### config.mk
export PLATFORM = asap7
export DESIGN_NAME = decode_issue_queue
export DESIGN_NICKNAME = d
export VERILOG_FILES = /design/src/rtl/decq_pkg.sv /design/src/rtl/decq_scoreboard.sv /design/src/rtl/decode_issue_queue.sv
export SDC_FILE = /design/constraint.sdc
export NUM_CORES = 1
export LEC_CHECK = 0
export BUFFER_PORTS_ARGS = -buffer_cell BUFx4_ASAP7_75t_R
export CELL_PAD_IN_SITES_DETAIL_PLACEMENT = 0
export CELL_PAD_IN_SITES_GLOBAL_PLACEMENT = 1
export CORE_MARGIN = 1
export CORE_UTILIZATION = 47
export CORNER = TC
export DETAILED_ROUTE_END_ITERATION = 10
export GPL_TIMING_DRIVEN = 1
export PLACE_DENSITY_LB_ADDON = 0.2
export SETUP_SLACK_MARGIN = 40.0
export SKIP_LAST_GASP = 1
export SLEW_MARGIN = 10
export SYNTH_ARGS = -nofsm -noshare
export SYNTH_HDL_FRONTEND = slang
export SYNTH_SLANG_ARGS = --single-unit
### constraint.sdc
# times in ps, capacitances in fF
create_clock -name clk -period 625 [get_ports clk]
set_input_delay 62.5 -clock clk [delete_from_list [all_inputs] [get_ports clk]]
set_output_delay 62.5 -clock clk [all_outputs]
set_load 1 [all_outputs]
### src/rtl/decq_pkg.sv
// Shared types and widths for the decode issue queue and its scoreboard.
package decq_pkg;

   localparam int unsigned DECQ_NUM_ISET  = 2;
   localparam int unsigned DECQ_PAYLOAD_W = 160;
   localparam int unsigned DECQ_REG_ID_W  = 5;
   localparam int unsigned SB_W           = 2 ** DECQ_REG_ID_W;
   localparam int unsigned ISET_W         = $clog2(DECQ_NUM_ISET);

   typedef logic [ISET_W-1:0] iset_t;

   localparam iset_t ISET_ARM   = iset_t'(0);
   localparam iset_t ISET_THUMB = iset_t'(1);

   typedef struct packed {
      logic [DECQ_PAYLOAD_W-1:0] payload;
      logic [SB_W-1:0]           rs_mask;
      logic                      rd_en;
      logic [DECQ_REG_ID_W-1:0]  rd_id;
      logic                      rd2_en;
      logic [DECQ_REG_ID_W-1:0]  rd2_id;
      iset_t                     iset;
   } decq_entry_t;

endpackage

### src/rtl/decq_scoreboard.sv
// Pending-write register scoreboard: set on issue, clear on writeback, and
// RAW/WAW hazard check of one candidate entry against the registered state.
module decq_scoreboard
   import decq_pkg::*;
(
   input  logic                     clk,
   input  logic                     rst,
   input  logic [SB_W-1:0]          chk_rs_mask,
   input  logic                     chk_rd_en,
   input  logic [DECQ_REG_ID_W-1:0] chk_rd_id,
   input  logic                     chk_rd2_en,
   input  logic [DECQ_REG_ID_W-1:0] chk_rd2_id,
   input  logic                     set_en,
   input  logic                     set_rd_en,
   input  logic [DECQ_REG_ID_W-1:0] set_rd_id,
   input  logic                     set_rd2_en,
   input  logic [DECQ_REG_ID_W-1:0] set_rd2_id,
   input  logic                     wb_en,
   input  logic [DECQ_REG_ID_W-1:0] wb_id,
   input  logic                     wb2_en,
   input  logic [DECQ_REG_ID_W-1:0] wb2_id,
   output logic                     hazard_c
);

   logic [SB_W-1:0] sb_q;
   logic [SB_W-1:0] sb_d;

   // Clears first so an issue to the same register in the same cycle wins.
   always_comb begin
      sb_d = sb_q;
      if (wb_en)                sb_d[wb_id]      = 1'b0;
      if (wb2_en)               sb_d[wb2_id]     = 1'b0;
      if (set_en && set_rd_en)  sb_d[set_rd_id]  = 1'b1;
      if (set_en && set_rd2_en) sb_d[set_rd2_id] = 1'b1;
   end

   always_ff @(posedge clk or posedge rst) begin
      if (rst) sb_q <= '0;
      else     sb_q <= sb_d;
   end

   assign hazard_c = (|(chk_rs_mask & sb_q))
                   || (chk_rd_en  && sb_q[chk_rd_id])
                   || (chk_rd2_en && sb_q[chk_rd2_id]);

endmodule

### src/rtl/decode_issue_queue.sv
// Decoder channel mux, DEPTH-entry issue FIFO and scoreboard-gated issue.
// Define DECQ_BYPASS_EN for zero-latency issue through an empty queue.
module decode_issue_queue
   import decq_pkg::*;
#(
   parameter int unsigned NUM_ISET  = DECQ_NUM_ISET,
   parameter int unsigned PAYLOAD_W = DECQ_PAYLOAD_W,
   parameter int unsigned DEPTH     = 4,
   parameter int unsigned REG_ID_W  = DECQ_REG_ID_W
) (
   input  logic                             clk,
   input  logic                             rst,
   input  logic [$clog2(NUM_ISET)-1:0]      iset_sel,
   input  logic [NUM_ISET-1:0]              in_valid,
   input  logic [NUM_ISET*PAYLOAD_W-1:0]    in_payload,
   input  logic [NUM_ISET*(2**REG_ID_W)-1:0] in_rs_mask,
   input  logic [NUM_ISET-1:0]              in_rd_en,
   input  logic [NUM_ISET-1:0]              in_rd2_en,
   input  logic [NUM_ISET*REG_ID_W-1:0]     in_rd_id,
   input  logic [NUM_ISET*REG_ID_W-1:0]     in_rd2_id,
   output logic                             in_ready,
   output logic                             out_valid,
   input  logic                             out_ready,
   output logic [PAYLOAD_W-1:0]             out_payload,
   output logic                             out_rd_en,
   output logic                             out_rd2_en,
   output logic [REG_ID_W-1:0]              out_rd_id,
   output logic [REG_ID_W-1:0]              out_rd2_id,
   output logic [$clog2(NUM_ISET)-1:0]      out_iset,
   input  logic                             wb_en,
   input  logic                             wb2_en,
   input  logic [REG_ID_W-1:0]              wb_id,
   input  logic [REG_ID_W-1:0]              wb2_id,
   input  logic                             flush,
   output logic [$clog2(DEPTH):0]           count
);

   localparam int unsigned PTR_W = $clog2(DEPTH);
   localparam int unsigned CNT_W = PTR_W + 1;
   localparam int unsigned SEL_W = $clog2(NUM_ISET);
   localparam int unsigned RS_W  = 2 ** REG_ID_W;

   decq_entry_t      mem [DEPTH];
   logic [PTR_W-1:0] wr_ptr;
   logic [PTR_W-1:0] rd_ptr;
   logic [CNT_W-1:0] cnt_q;

   decq_entry_t sel_entry;
   decq_entry_t head_entry;
   decq_entry_t issue_entry;
   logic        sel_valid;
   logic        empty;
   logic        full;
   logic        hazard;
   logic        bypass;
   logic        push;
   logic        pop;
   logic        fifo_pop;

   logic [SB_W-1:0]          chk_rs_mask;
   logic                     chk_rd_en;
   logic [DECQ_REG_ID_W-1:0] chk_rd_id;
   logic                     chk_rd2_en;
   logic [DECQ_REG_ID_W-1:0] chk_rd2_id;

   // Channel mux; an iset_sel with no matching channel never pushes.
   always_comb begin
      sel_entry = '0;
      sel_valid = 1'b0;
      for (int c = 0; c < NUM_ISET; c++) begin
         if (iset_sel == SEL_W'(c)) begin
            sel_valid         = in_valid[c];
            sel_entry.payload = in_payload[c*PAYLOAD_W +: PAYLOAD_W];
            sel_entry.rs_mask = in_rs_mask[c*RS_W +: RS_W];
            sel_entry.rd_en   = in_rd_en[c];
            sel_entry.rd_id   = in_rd_id[c*REG_ID_W +: REG_ID_W];
            sel_entry.rd2_en  = in_rd2_en[c];
            sel_entry.rd2_id  = in_rd2_id[c*REG_ID_W +: REG_ID_W];
            sel_entry.iset    = ISET_W'(c);
         end
      end
   end

   assign empty      = (cnt_q == '0);
   assign full       = (cnt_q == CNT_W'(DEPTH));
   assign head_entry = mem[rd_ptr];
   assign in_ready   = !full && !flush;

`ifdef DECQ_BYPASS_EN
   assign {chk_rs_mask, chk_rd_en, chk_rd_id, chk_rd2_en, chk_rd2_id} = empty
      ? {sel_entry.rs_mask, sel_entry.rd_en, sel_entry.rd_id, sel_entry.rd2_en, sel_entry.rd2_id}
      : {head_entry.rs_mask, head_entry.rd_en, head_entry.rd_id, head_entry.rd2_en, head_entry.rd2_id};
   assign bypass = empty && sel_valid && !flush && out_ready && !hazard;
`else
   assign {chk_rs_mask, chk_rd_en, chk_rd_id, chk_rd2_en, chk_rd2_id} =
      {head_entry.rs_mask, head_entry.rd_en, head_entry.rd_id, head_entry.rd2_en, head_entry.rd2_id};
   assign bypass = 1'b0;
`endif

   decq_scoreboard u_sb (
      .clk         (clk),
      .rst         (rst),
      .chk_rs_mask (chk_rs_mask),
      .chk_rd_en   (chk_rd_en),
      .chk_rd_id   (chk_rd_id),
      .chk_rd2_en  (chk_rd2_en),
      .chk_rd2_id  (chk_rd2_id),
      .set_en      (pop),
      .set_rd_en   (issue_entry.rd_en),
      .set_rd_id   (issue_entry.rd_id),
      .set_rd2_en  (issue_entry.rd2_en),
      .set_rd2_id  (issue_entry.rd2_id),
      .wb_en       (wb_en),
      .wb_id       (wb_id),
      .wb2_en      (wb2_en),
      .wb2_id      (wb2_id),
      .hazard_c    (hazard)
   );

   // Outputs track the head entry, or the bypassed bundle, else zero.
   always_comb begin
      issue_entry = '0;
      if (!empty)      issue_entry = head_entry;
      else if (bypass) issue_entry = sel_entry;
   end

   assign out_valid   = (!empty && !hazard && !flush) || bypass;
   assign out_payload = issue_entry.payload;
   assign out_rd_en   = issue_entry.rd_en;
   assign out_rd_id   = issue_entry.rd_id;
   assign out_rd2_en  = issue_entry.rd2_en;
   assign out_rd2_id  = issue_entry.rd2_id;
   assign out_iset    = issue_entry.iset;
   assign count       = cnt_q;

   assign pop      = out_valid && out_ready;
   assign fifo_pop = pop && !empty;
   assign push     = sel_valid && in_ready && !bypass;

   always_ff @(posedge clk or posedge rst) begin
      if (rst) begin
         wr_ptr <= '0;
         rd_ptr <= '0;
         cnt_q  <= '0;
      end else if (flush) begin
         wr_ptr <= '0;
         rd_ptr <= '0;
         cnt_q  <= '0;
      end else begin
         if (push)     wr_ptr <= wr_ptr + PTR_W'(1);
         if (fifo_pop) rd_ptr <= rd_ptr + PTR_W'(1);
         if (push && !fifo_pop)      cnt_q <= cnt_q + CNT_W'(1);
         else if (!push && fifo_pop) cnt_q <= cnt_q - CNT_W'(1);
      end
   end

   always_ff @(posedge clk) begin
      if (push) mem[wr_ptr] <= sel_entry;
   end

endmodule
Word-level counts from Yosys, hierarchy flattened
Memory sizes are Yosys's and may differ from the RTL's. Cells that the tools add are included.

Bits in registers: 39. Bits in writable memories: 820. Input port bits: 427. Output and inout port bits: 178. Word-level logic and storage cells: 84. Memories: 1.

Add/subtract/negate cells: 4. Order comparisons: 10. Equality and inequality tests: 1. Muxes and demuxes: 28. Bitwise logic cells: 7. Reduce and logical (&&, ||, !) cells: 29.

Memory list: mem (words 4, width 205, read ports 1, clocked after Yosys merged registers in 0, wr ports 1, RTL line decode_issue_queue.sv:43) `decq_entry_t mem [DEPTH];`.

Operator list (number): 2-to-1 mux 205 bit (2); 2-to-1 mux 32 bit (4); AND 32 bit (3); inverter 32 bit (2); bitwise OR 32 bit (2); less-than comparator 5 x 6 -> 1 bit (second input constant) (6); OR reduction 32 bit (1); demux 1 bit (select 5 bit) (4); greater-or-equal comparator 5 x 1 -> 1 bit (second input constant) (4); logical AND 1 bit (16); binary-select mux 1 bit (select 5 bit) (2); 2-to-1 mux 1 bit (9); 2-to-1 mux 3 bit (3); 2-to-1 mux 2 bit (4); logical NOT 1 bit (6); adder 2 x 1 -> 2 bit (second input constant) (2); nonzero test 2 bit (2); adder 3 x 1 -> 3 bit (second input constant) (1); equality test 3 bit (second input constant) (1); logical NOT 3 bit (1); nonzero test 3 bit (1); subtractor 3 x 1 -> 3 bit (second input constant) (1); logical OR 1 bit (2).

Logic depth before layout (Yosys ltp)
Gate-level depths: netlist of the first run. An unclocked memory read counts as a cell.

Depth in word-level cells: 15. Mapped depth: 15. Mapped depth without buffers: 10.

Hierarchy
From an unflattened synthesis of the first run, not the netlist that was laid out.

Cells, all modules: 5247. Area, all modules: 680.930 µm².

By module, submodules not included: decode_issue_queue (times used 1, cells each 4899, area an instance 637.102 µm², seq. area each 241.766 µm²); decq_scoreboard (times used 1, cells each 348, area an instance 43.827 µm², seq. area each 12.131 µm²).

Least setup slack after synthesis of the first run
Ideal clock, no wire load.

Kind: reg2reg. Start point: reg rd_ptr[0]. End point: reg cnt_q[2] (netlist: count[2]). Library setup time: 18.8 ps. Arrival: 462.3 ps. Required time: 606.2 ps. Slack: 143.9 ps. Stages on the path, launching flop included: 14. Buffers on the path: 4. Period minus slack after synthesis: 481.1 ps. Path through: DFFASRHQNx1 > BUFx2 > BUFx2 > OA211x2 > OA21x2 > OR4x1 > OR4x1 > OR5x1 > AO221x1 > BUFx6f > BUFx12f > NAND2x1 > AND4x1 > AO21x2.

Longest elaborated chain between the ends: 15. Elaborated cells between the ends (all ways): 22. Those cells by class: 6 x mux; 1 x bitwise; 14 x reduce/logical; 1 x memory.

RTL lines: start, declared (RTL line decode_issue_queue.sv:45) `logic [PTR_W-1:0] rd_ptr;`; start signal, assigned (RTL line decode_issue_queue.sv:151) `if (fifo_pop) rd_ptr <= rd_ptr + PTR_W'(1);`; memory (4 x 205 bit) (*); binary-select mux 1 bit (select 5 bit) (RTL line decq_scoreboard.sv:43) `|| (chk_rd_en && sb_q[chk_rd_id])`; 2-to-1 mux 1 bit (implied by the code) (RTL line decq_scoreboard.sv:43); logical AND 1 bit (RTL line decq_scoreboard.sv:43); logical OR 1 bit (RTL line decq_scoreboard.sv:43); logical OR 1 bit (*) (RTL line decq_scoreboard.sv:44) `|| (chk_rd2_en && sb_q[chk_rd2_id]);`; logical NOT 1 bit (*) (RTL line decode_issue_queue.sv:127) `assign out_valid = (!empty && !hazard && !flush) || bypass;`; logical AND 1 bit (*) (2 in series) (RTL line decode_issue_queue.sv:127); logical AND 1 bit (*) (RTL line decode_issue_queue.sv:136) `assign pop = out_valid && out_ready;`; logical AND 1 bit (*) (RTL line decode_issue_queue.sv:137) `assign fifo_pop = pop && !empty;`; logical NOT 1 bit (RTL line decode_issue_queue.sv:152) `if (push && !fifo_pop) cnt_q <= cnt_q + CNT_W'(1);`; logical AND 1 bit (RTL line decode_issue_queue.sv:152); 2-to-1 mux 3 bit (RTL line decode_issue_queue.sv:152); 2-to-1 mux 3 bit (RTL line decode_issue_queue.sv:145) `end else if (flush) begin`; end signal, assigned (RTL line decode_issue_queue.sv:152); end signal, assigned (RTL line decode_issue_queue.sv:153) `else if (!push && fifo_pop) cnt_q <= cnt_q - CNT_W'(1);`; end, declared (RTL line decode_issue_queue.sv:46) `logic [CNT_W-1:0] cnt_q;`.

Mark *: on every way between the ends. The rest lies on a longest branch, timed or not. The select of a mux whose other input is x is not followed. A chain may end at the register's enable or synchronous reset.

Worst setup path after layout of the first run
Start point: reg rd_ptr[0]. End point: out out_payload[89].

Longest elaborated chain between the ends: 2.

RTL lines: memory (4 x 205 bit); 2-to-1 mux 205 bit (RTL line decode_issue_queue.sv:123) `if (!empty) issue_entry = head_entry;`; end, declared (RTL line decode_issue_queue.sv:24) `output logic [PAYLOAD_W-1:0] out_payload,`.

Every way passes these cells.

==> flow_metrics.py, run 1 <==
metrics = {
    "status": {
        "violations": "slew limit, setup timing",
        "status": "complete, but fails checks",
    },
    "worst_setup_path": {
        "endpoint_kind": "primary output",
        "max_stage_delay_ps": 110,
        "path_class": "register to primary output",
        "crit_path_start_kind": "register",
        "path_max_fanout": 117,
        "path_common_cell": "BUFx10",
        "crit_chain": "BUFx10 -> BUFx16f -> BUFx10 -> NAND2x1 -> OA211x2 -> OA21x2 -> BUFx4",
        "required_ps": 563,
        "arrival_ps": 623,
        "cpMaxStageDelayCell": "BUFx10",
    },
    "drt": {
        "detailedRoute.firstPassIterationCount": 4,
        "vias_per_cell": 8.09,
        "drtIter0Drc": 1063,
        "drc_errors": 0,
        "routedWlPerCell_um": 2.78,
        "drt-m2-wl_mm": 6.54,
        "m4WireLength_mm": 1.54,
        "dr_wl_m3_mm": 7.81,
        "wl_mm": 16.5,
        "vias": 47989,
        "ant_nets": 0,
    },
    "pwr": {
        "power_frac_clock_pct": 22.0,
        "powerDensity_nw_per_um2": 7960,
        "p_total_mw": 5.73,
        "comb_power_share_pct": 31.8,
        "power_leakage_nw": 689,
        "swShare_pct": 27.0,
        "seq_power_share_pct": 46.2,
        "p_int_mw": 4.19,
        "p_sw_mw": 1.55,
        "peakVddDrop_uv": 3070,
    },
    "placed_design": {
        "io_buffers": 604,
        "dp.cells": 5811,
        "place.gp.congestion": 0.586,
        "dp_hpwl_mm": 10.3,
    },
    "synthesis": {
        "synth.top_cell.area_share_pct": 37.2,
        "post_synth_most_frequent_cells": "OA21x2, NAND2x1, DFFHQNx1",
        "syn_inst": 5210,
        "async_flop_share_pct": 4.54,
        "synth-seq-cells": 859,
        "yosys.area.top_type": "DFFHQNx1",
        "synth_cell_type_count": 42,
        "syn_area_um2": 643,
        "yosys-top-cells-area": "DFFHQNx1, OA21x2, NAND2x1",
        "avgSynthCellArea_um2": 0.123,
        "seq_area_frac_synth_pct": 39.5,
        "synth_most_common_cell": "OA21x2",
        "synth_flop_cell": "DFFHQNx1",
        "ys_warn_count": 1,
    },
    "global_routing": {
        "grt-ovfl-total": 0,
        "grt_pass1_wl_mm": 24.0,
        "grt_max_degree": 171,
        "grt_pass1_vias": 41986,
        "grtUsageTotal_pct": 12.3,
    },
    "cts": {
        "cts_root_buffer": "BUFx8",
        "cts_tree": "built",
        "cts_buffers": 48,
        "clk_latency_ps": 106,
        "cts_max_level": 2,
        "clkSlewWorstSetupHoldPaths_ps": 18,
        "clockBufferDepth": 3,
        "cts_sinks": 859,
    },
    "timing": {
        "relSlewSlack_pct": -85.3,
        "rsz0062_at_grt": "true",
        "skew_ps": 13.2,
        "worst_slew_pin_slew_ps": 593,
        "worst_slack_ps": -60.8,
        "setup_viol": 51,
        "slew_viol_final": 126,
        "fin_crit_sh_pct": 110,
        "finalHoldViolations": 0,
        "min_period_ps": 686,
        "holdWs_ps": 13.5,
        "max_freq_ghz": 1.46,
        "final.setup.tns_ps": -2452,
    },
    "run": {
        "maxCapViolCount": 0,
    },
    "floorplanning": {
        "die_y_um": 39.0,
        "start_util_pct": 47.4,
        "ios": 605,
        "die_w_um": 39.0,
        "core_um2": 1360,
        "die-area_um2": 1520,
        "num_rows": 136,
    },
    "cells_and_area": {
        "final_cells": 5929,
        "drive_above_1_share_pct": 45.1,
        "final_nets": 5979,
        "areaGrowthSynthToFinish_pct": 12.0,
        "antenna_cells": 0,
    },
    "worst_hold_path": {
        "hold_path_class": "primary input to register",
    },
}
stage by stage:
step | worst slack [ps] | util [%] | area, µm²
floorplan | 144 | - | 645
global placement | 2.88 | 51.0 | 692
detailed placement | -3.68 | 51.0 | 692
CTS | 36.9 | 52.7 | 715
global route | -10.6 | 53.1 | 720
finish | -60.8 | 53.1 | 720
sequential cells by signal (all words and copies together), names as in the netlist:
| signal | count |
|---|---|
| u_sb.sb_q | 32 |
| rd_ptr | 2 |
| wr_ptr | 2 |
| count | 3 |
| mem | 820 |
layout by cell type, fill, tap and decap left out, types with 14 or more instances in the layout:
cell type	n
BUFx4	604
AO221x1	26
OA21x2	1032
BUFx16f	52
AO21x1	652
DFFASRHQNx1	39
DFFHQNx1	820
BUFx6f	21
OA211x2	402
AOI22x1	19
INVx1	464
OR4x1	24
AND2x2	241
TIEHIx1	39
AND3x1	60
NAND2x1	845
OR2x2	14
BUFx3	37
BUFx10	23
OR3x1	18
cell families (layout without fill, tap and decap cells):
| family | after synthesis | after routing | share of synthesized area [%] |
|---|---|---|---|
| buffers and inverters | 917 | 1257 | 8.36 |
| AO/OA/AOI/OAI | 2189 | 2189 | 35.0 |
| XOR/XNOR | 3 | 3 | 0.0771 |
| AND/OR/NAND/NOR | 1241 | 1241 | 17.1 |
| flip-flops | 859 | 859 | 39.5 |
| other | 1 | 39 | 0.00680 |
worst max-delay path, delay by kind of cell (launching register included):
| kind | cells | cell delay, ps |
|---|---|---|
| buffers and inverters | 4 | 195 |
| AO/OA/AOI/OAI | 2 | 50 |
| AND/OR/NAND/NOR | 1 | 18 |
| flip-flops | 1 | 73 |
per-layer routing:
layer | vias up | global-route usage, %
M2 | 26540 | 29.4
M4 | 512 | 3.22
M5 | 2 | 2.92
M3 | 2666 | 24.6
M6 | 0 | 0
M1 | 18269 | -
M7 | - | 0
path summary, 6_finish.rpt:
path	start	endpoint	slack, ps	cells past startpoint
hold / removal	in_payload[32]	mem[2][77]	14	3
setup reg to reg	rd_ptr[0]	u_sb.sb_q[14]	62	13
hold reg to reg	mem[1][7]	mem[1][7]	62	1
max in group asynchronous	rst	u_sb.sb_q[17]	560	4
setup / recovery	rd_ptr[0]	out_payload[89]	-61	7
min in group asynchronous	rst	count[2]	17	4
power by group through the flow:
stage	clock network, mW	registers (mW)	logic, mW
after floorplan	0	2.67	1.52
after global placement	0	2.71	1.80
after detailed placement	0	2.71	1.81
after CTS	1.27	2.65	1.82
after global routing	1.32	2.67	1.91
final	1.26	2.65	1.82
area by class of cell:
cell class | count | area [µm²]
Sequential cell | 859 | 254
Fill cell | 7176 | 636
Clock buffer | 78 | 20.1
Clock inverter | 8 | 0.685
Tap cell | 341 | 9.94
Inverter | 468 | 20.7
Multi-Input combinational cell | 3433 | 336
Tie cell | 39 | 1.71
Timing Repair Buffer | 703 | 77.4
repair_timing:
action                                  4_1_cts  5_1_grt
hold buffers                                  3        0
endpoints found under the setup margin       88       55
setup buffers                                 5        6
endpoints found under the hold margin        34        0
resized for setup                            14       42
gates cloned                                  1       17
pin swaps                                     2       12
Power figures use the tool's default switching activity.
==> run 2, diff against run 1 <==
--- a/config.mk
+++ b/config.mk
@@ -11,3 +11,3 @@
 export CORE_MARGIN = 1
-export CORE_UTILIZATION = 47
+export CORE_UTILIZATION = 40
 export CORNER = TC
==> constraint.sdc (replaced) <==
# times in ps, capacitances in fF
create_clock -name clk -period 670 [get_ports clk]
set_input_delay 167.5 -clock clk [delete_from_list [all_inputs] [get_ports clk]]
set_output_delay 167.5 -clock clk [all_outputs]
set_load 1 [all_outputs]
==> flow_metrics.py, run 2 (synthesis gave the netlist of run 1 again) <==
metrics = {
    "status": {
        "status": "complete, but fails checks",
        "violations": "setup timing",
    },
    "worst_hold_path": {
        "min_path_cells": 1,
        "hold_path_class": "register to register",
    },
    "worst_setup_path": {
        "r2r-end": "u_sb.sb_q[8]",
        "crit_chain": "BUFx6f -> BUFx24 -> BUFx12f -> BUFx3 -> BUFx16f -> OA211x2 -> OA21x2 -> BUFx4",
        "crit_path_start_kind": "register",
        "regToRegSetupSlack_ps": 66,
        "required_ps": 502,
        "arrival_ps": 514,
        "path_max_fanout": 112,
        "cp_num_buf_inv": 6,
        "crit_family": "buffers and inverters",
        "cpMaxStageDelayCell": "OA211x2",
        "endpoint_kind": "primary output",
        "reg2reg_depth": 15,
        "path_class": "register to primary output",
        "endpoint": "out_payload[141]",
        "reg2reg_from": "rd_ptr[0]",
        "cp.depth": 8,
        "crit_start": "rd_ptr[0]",
        "max_stage_delay_ps": 79,
    },
    "pwr": {
        "powerDensity_nw_per_um2": 7360,
        "power_leakage_nw": 715,
        "peakVddDrop_uv": 2310,
        "p_total_mw": 5.40,
    },
    "drt": {
        "vias_per_cell": 8.11,
        "drtIter0Drc": 924,
        "detailedRoute.firstPassIterationCount": 4,
        "drc_errors": 0,
        "routedWlPerCell_um": 2.95,
        "ant_nets": 0,
        "wl_mm": 17.7,
        "vias": 48692,
    },
    "timing": {
        "skew_ps": 13.4,
        "setup_viol": 4,
        "rsz0062_at_grt": "true",
        "finalHoldViolations": 0,
        "relSlewSlack_pct": 6.46,
        "slew_viol_final": 0,
        "final.setup.tns_ps": -19.0,
        "max_freq_ghz": 1.47,
        "worst_slack_ps": -11.3,
        "fin_crit_sh_pct": 102,
        "min_period_ps": 681,
        "worst_slew_pin_slew_ps": 299,
    },
    "placed_design": {
        "dp_hpwl_mm": 10.9,
        "io_buffers": 604,
        "place_area_um2": 694,
        "dp_slack_ps": 69.1,
        "place.gp.congestion": 0.568,
    },
    "cells_and_area": {
        "multiInputGateArea_um2": 339,
        "drive_above_1_share_pct": 46.5,
        "largest_register_ffs": 820,
        "antenna_cells": 0,
        "final_area_um2": 733,
        "fillers": 8165,
        "regMostFlops": "mem",
        "layout_commonest_cell": "OA21x2",
        "final_cell_mix": "OA21x2, DFFHQNx1, NAND2x1",
        "areaGrowthSynthToFinish_pct": 13.9,
        "final_core_util_pct": 45.8,
        "final_nets": 6018,
        "seq_area_um2": 254,
    },
    "floorplanning": {
        "die-area_um2": 1770,
        "core_um2": 1600,
        "die_w_um": 42.1,
        "num_rows": 148,
        "ios": 605,
        "start_util_pct": 40.2,
        "die_y_um": 42.1,
    },
    "global_routing": {
        "grt_max_degree": 134,
        "grt_pass1_wl_mm": 25.5,
        "grt_pass1_vias": 42920,
        "grt-ovfl-total": 0,
        "grtUsageTotal_pct": 11.4,
    },
    "cts": {
        "cts_max_level": 2,
        "cts_hold_buf": 0,
        "clkSlewWorstSetupHoldPaths_ps": 17,
        "cts_sinks": 859,
        "cts_root_buffer": "BUFx8",
        "clk_latency_ps": 109,
        "cts_tree": "built",
        "clockBufferDepth": 3,
        "cts_buffers": 50,
    },
    "run": {
        "maxCapViolCount": 0,
    },
}
[run 2: layout make-up]
cell class	count	share of cell area, %
multi-input combinational	3433	46.3
sequential	859	34.7
timing repair buffer	739	11.6
inverter	468	2.82
clock buffer	78	2.72
tap	371	1.48
tie	39	0.233
clock inverter	15	0.169
timing repair inverter	1	0.0119
[run 2: what timing repair did]
item,in CTS,in global routing
pin swaps,31,46
setup buffers,17,4
cloned,11,23
setup endpoints to repair,158,130
gates resized for setup,91,73
[run 2: power by group]
part / switching, mW / leakage, nW / total (mW) / internal [mW]
clock network: 0.561 / 32.1 / 1.19 / 0.628
logic: 0.660 / 492 / 1.72 / 1.06
registers: 0.257 / 191 / 2.48 / 2.23
total: 1.48 / 715 / 5.40 / 3.92
[run 2: stage by stage]
stage | cells | hold WS (ps)
after global placement | 5852 | 60.5
final | 6003 | 61.4
after global routing | 6003 | 65.0
after CTS | 5974 | 61.6
after detailed placement | 5853 | 61.7
after floorplan | 5248 | 58.7
[run 2: worst min path at each step]
stage,startpoint,endpoint,slack (ps)
finish,mem[1][3],mem[1][3],61
global route,mem[1][3],mem[1][3],65
global placement,mem[1][3],mem[1][3],61
detailed placement,mem[1][3],mem[1][3],62
CTS,mem[1][3],mem[1][3],62
floorplan,mem[1][2],mem[1][2],59
[run 2: worst register-to-register path, stage delays in order, from the launching register on]
cell and delay (ps):
DFFASRHQNx1 59, BUFx6f 29, BUFx12f 22, BUFx3 20
BUFx8 33, NAND2x1 14, OA211x2 36, OA21x2 27
OR4x1 35, OR5x1 47, OR5x1 54, AO221x1 93
BUFx3 58, NOR2x2 20, AO21x1 23, AO21x1 16
[run 2: routing by layer]
metal | up-vias | global-route usage [%] | wire length, µm
M6 | 0 | 0 | 0
M5 | 0 | 2.09 | 544
M4 | 496 | 2.67 | 1550
M1 | 18354 | - | -
M7 | - | 0 | 0
M2 | 27138 | 27.9 | 7300
M3 | 2704 | 22.8 | 8330
==> run 3, diff against run 2 <==
Settings changed: TNS_END_PERCENT from default to 30.
==> flow_metrics.py, run 3 (synthesis gave the netlist of run 1 again) <==
metrics = {
    "floorplanning": {
        "ios": 605,
        "die_w_um": 42.1,
        "core_um2": 1600,
        "die_y_um": 42.1,
        "die-area_um2": 1770,
        "num_rows": 148,
        "start_util_pct": 40.2,
    },
    "timing": {
        "fin_crit_sh_pct": 103,
        "rsz0062_at_grt": "true",
        "slew_viol_final": 0,
        "max_freq_ghz": 1.44,
        "setup_viol": 9,
        "min_period_ps": 692,
        "holdWs_ps": 61.7,
        "final.setup.tns_ps": -141,
        "skew_ps": 14.2,
        "relSlewSlack_pct": 9.06,
        "finalHoldViolations": 0,
        "worst_slack_ps": -22.4,
        "worst_slew_pin_slew_ps": 291,
    },
    "cells_and_area": {
        "drive_above_1_share_pct": 45.8,
        "regMostFlops": "mem",
        "final_cell_mix": "OA21x2, NAND2x1, DFFHQNx1",
        "layout_commonest_cell": "OA21x2",
        "largest_register_ffs": 820,
        "antenna_cells": 0,
        "final_nets": 6011,
        "areaGrowthSynthToFinish_pct": 13.3,
    },
    "pwr": {
        "swShare_pct": 27.3,
        "comb_power_share_pct": 31.8,
        "power_frac_clock_pct": 22.1,
        "p_int_mw": 3.91,
        "p_total_mw": 5.38,
        "peakVddDrop_uv": 2300,
        "power_leakage_nw": 708,
        "seq_power_share_pct": 46.1,
        "powerDensity_nw_per_um2": 7380,
        "p_sw_mw": 1.47,
    },
    "global_routing": {
        "grt_pass1_vias": 42893,
        "grt_pass1_wl_mm": 25.5,
        "grt_max_degree": 134,
        "grt-ovfl-total": 0,
        "grtUsageTotal_pct": 11.4,
    },
    "placed_design": {
        "dp_hpwl_mm": 10.9,
        "place.gp.congestion": 0.568,
        "io_buffers": 604,
    },
    "drt": {
        "vias": 48580,
        "wl_mm": 17.7,
        "detailedRoute.firstPassIterationCount": 4,
        "drc_errors": 0,
        "drtIter0Drc": 967,
        "ant_nets": 0,
        "vias_per_cell": 8.10,
        "routedWlPerCell_um": 2.95,
    },
    "worst_setup_path": {
        "required_ps": 502,
        "reg2reg_depth": 15,
        "endpoint_kind": "primary output",
        "reg2reg_from": "rd_ptr[0]",
        "arrival_ps": 525,
        "path_class": "register to primary output",
        "regToRegSetupSlack_ps": 64,
        "path_max_fanout": 112,
        "crit_start": "rd_ptr[0]",
        "crit_path_start_kind": "register",
    },
    "cts": {
        "clockBufferDepth": 3,
        "cts_hold_buf": 0,
        "cts_root_buffer": "BUFx8",
        "cts_max_level": 2,
        "clk_latency_ps": 110,
        "cts_sinks": 859,
        "clkSlewWorstSetupHoldPaths_ps": 17,
        "cts_buffers": 50,
        "cts_tree": "built",
    },
    "status": {
        "status": "complete, but fails checks",
        "violations": "setup timing",
    },
    "worst_hold_path": {
        "min_path_cells": 1,
        "hp-start": "mem[1][3]",
        "hold_path_class": "register to register",
    },
    "run": {
        "maxCapViolCount": 0,
    },
}
==> run 3: final cells by class <==
cell class,count,area (µm²)
fill,8169,872
multi-input combinational,3433,337
sequential,859,254
timing repair buffer,732,83.3
inverter,468,20.7
clock buffer,78,19.9
tap,371,10.8
tie,39,1.71
clock inverter,15,1.24
timing repair inverter,1,0.0875
==> run 3: through the flow <==
step | setup WS [ps] | cell area (µm²) | instances | utilization [%]
4_1_cts | 2.83 | 722 | 5974 | 45.1
5_1_grt | -37.0 | 729 | 5996 | 45.5
3_3_place_gp | 73.0 | 694 | 5852 | 43.3
2_1_floorplan | 144 | 645 | 5248 | -
6_report | -22.4 | 729 | 5996 | 45.5
3_5_place_dp | 69.1 | 694 | 5853 | 43.3
==> run 3: worst paths after layout <==
kind / endpoint
worst max-delay path: out_payload[129]
worst min-delay path: mem[1][3]
worst max register to register: u_sb.sb_q[24]
worst min register to register: mem[1][3]
max in group asynchronous: u_sb.sb_q[24]
min in group asynchronous: wr_ptr[0]
==> run 3: power by group through the flow <==
stage / Sequential [mW] / Clock, mW / Combinational (mW)
after global routing: 2.50 / 1.25 / 1.80
after global placement: 2.53 / 0 / 1.69
after CTS: 2.48 / 1.20 / 1.71
after detailed placement: 2.53 / 0 / 1.69
final: 2.48 / 1.19 / 1.71
after floorplan: 2.49 / 0 / 1.42
==> run 3: timing repair <==
action	CTS	global route
gates cloned	11	16
setup endpoints to repair	158	133
pin swaps	12	28
gates resized for setup	72	40
setup buffers	17	4
==> run 3: worst max-delay path, stage by stage (launching register included) <==
cell	delay, ps
DFFASRHQNx1	60
BUFx6f	30
BUFx24	31
BUFx12f	21
BUFx3	19
BUFx16f	25
NAND2x1	49
OA211x2	34
OA21x2	26
BUFx4	26
==> run 3: routing by layer <==
layer	global-route usage, %	vias up	wire [µm]	share of wire [%]
M7	0	-	0	0
M4	2.67	482	1540	8.7
M1	-	18339	-	-
M5	2.09	0	537	3.0
M3	22.8	2652	8320	47
M6	0	0	0	0
M2	28.0	27107	7280	41
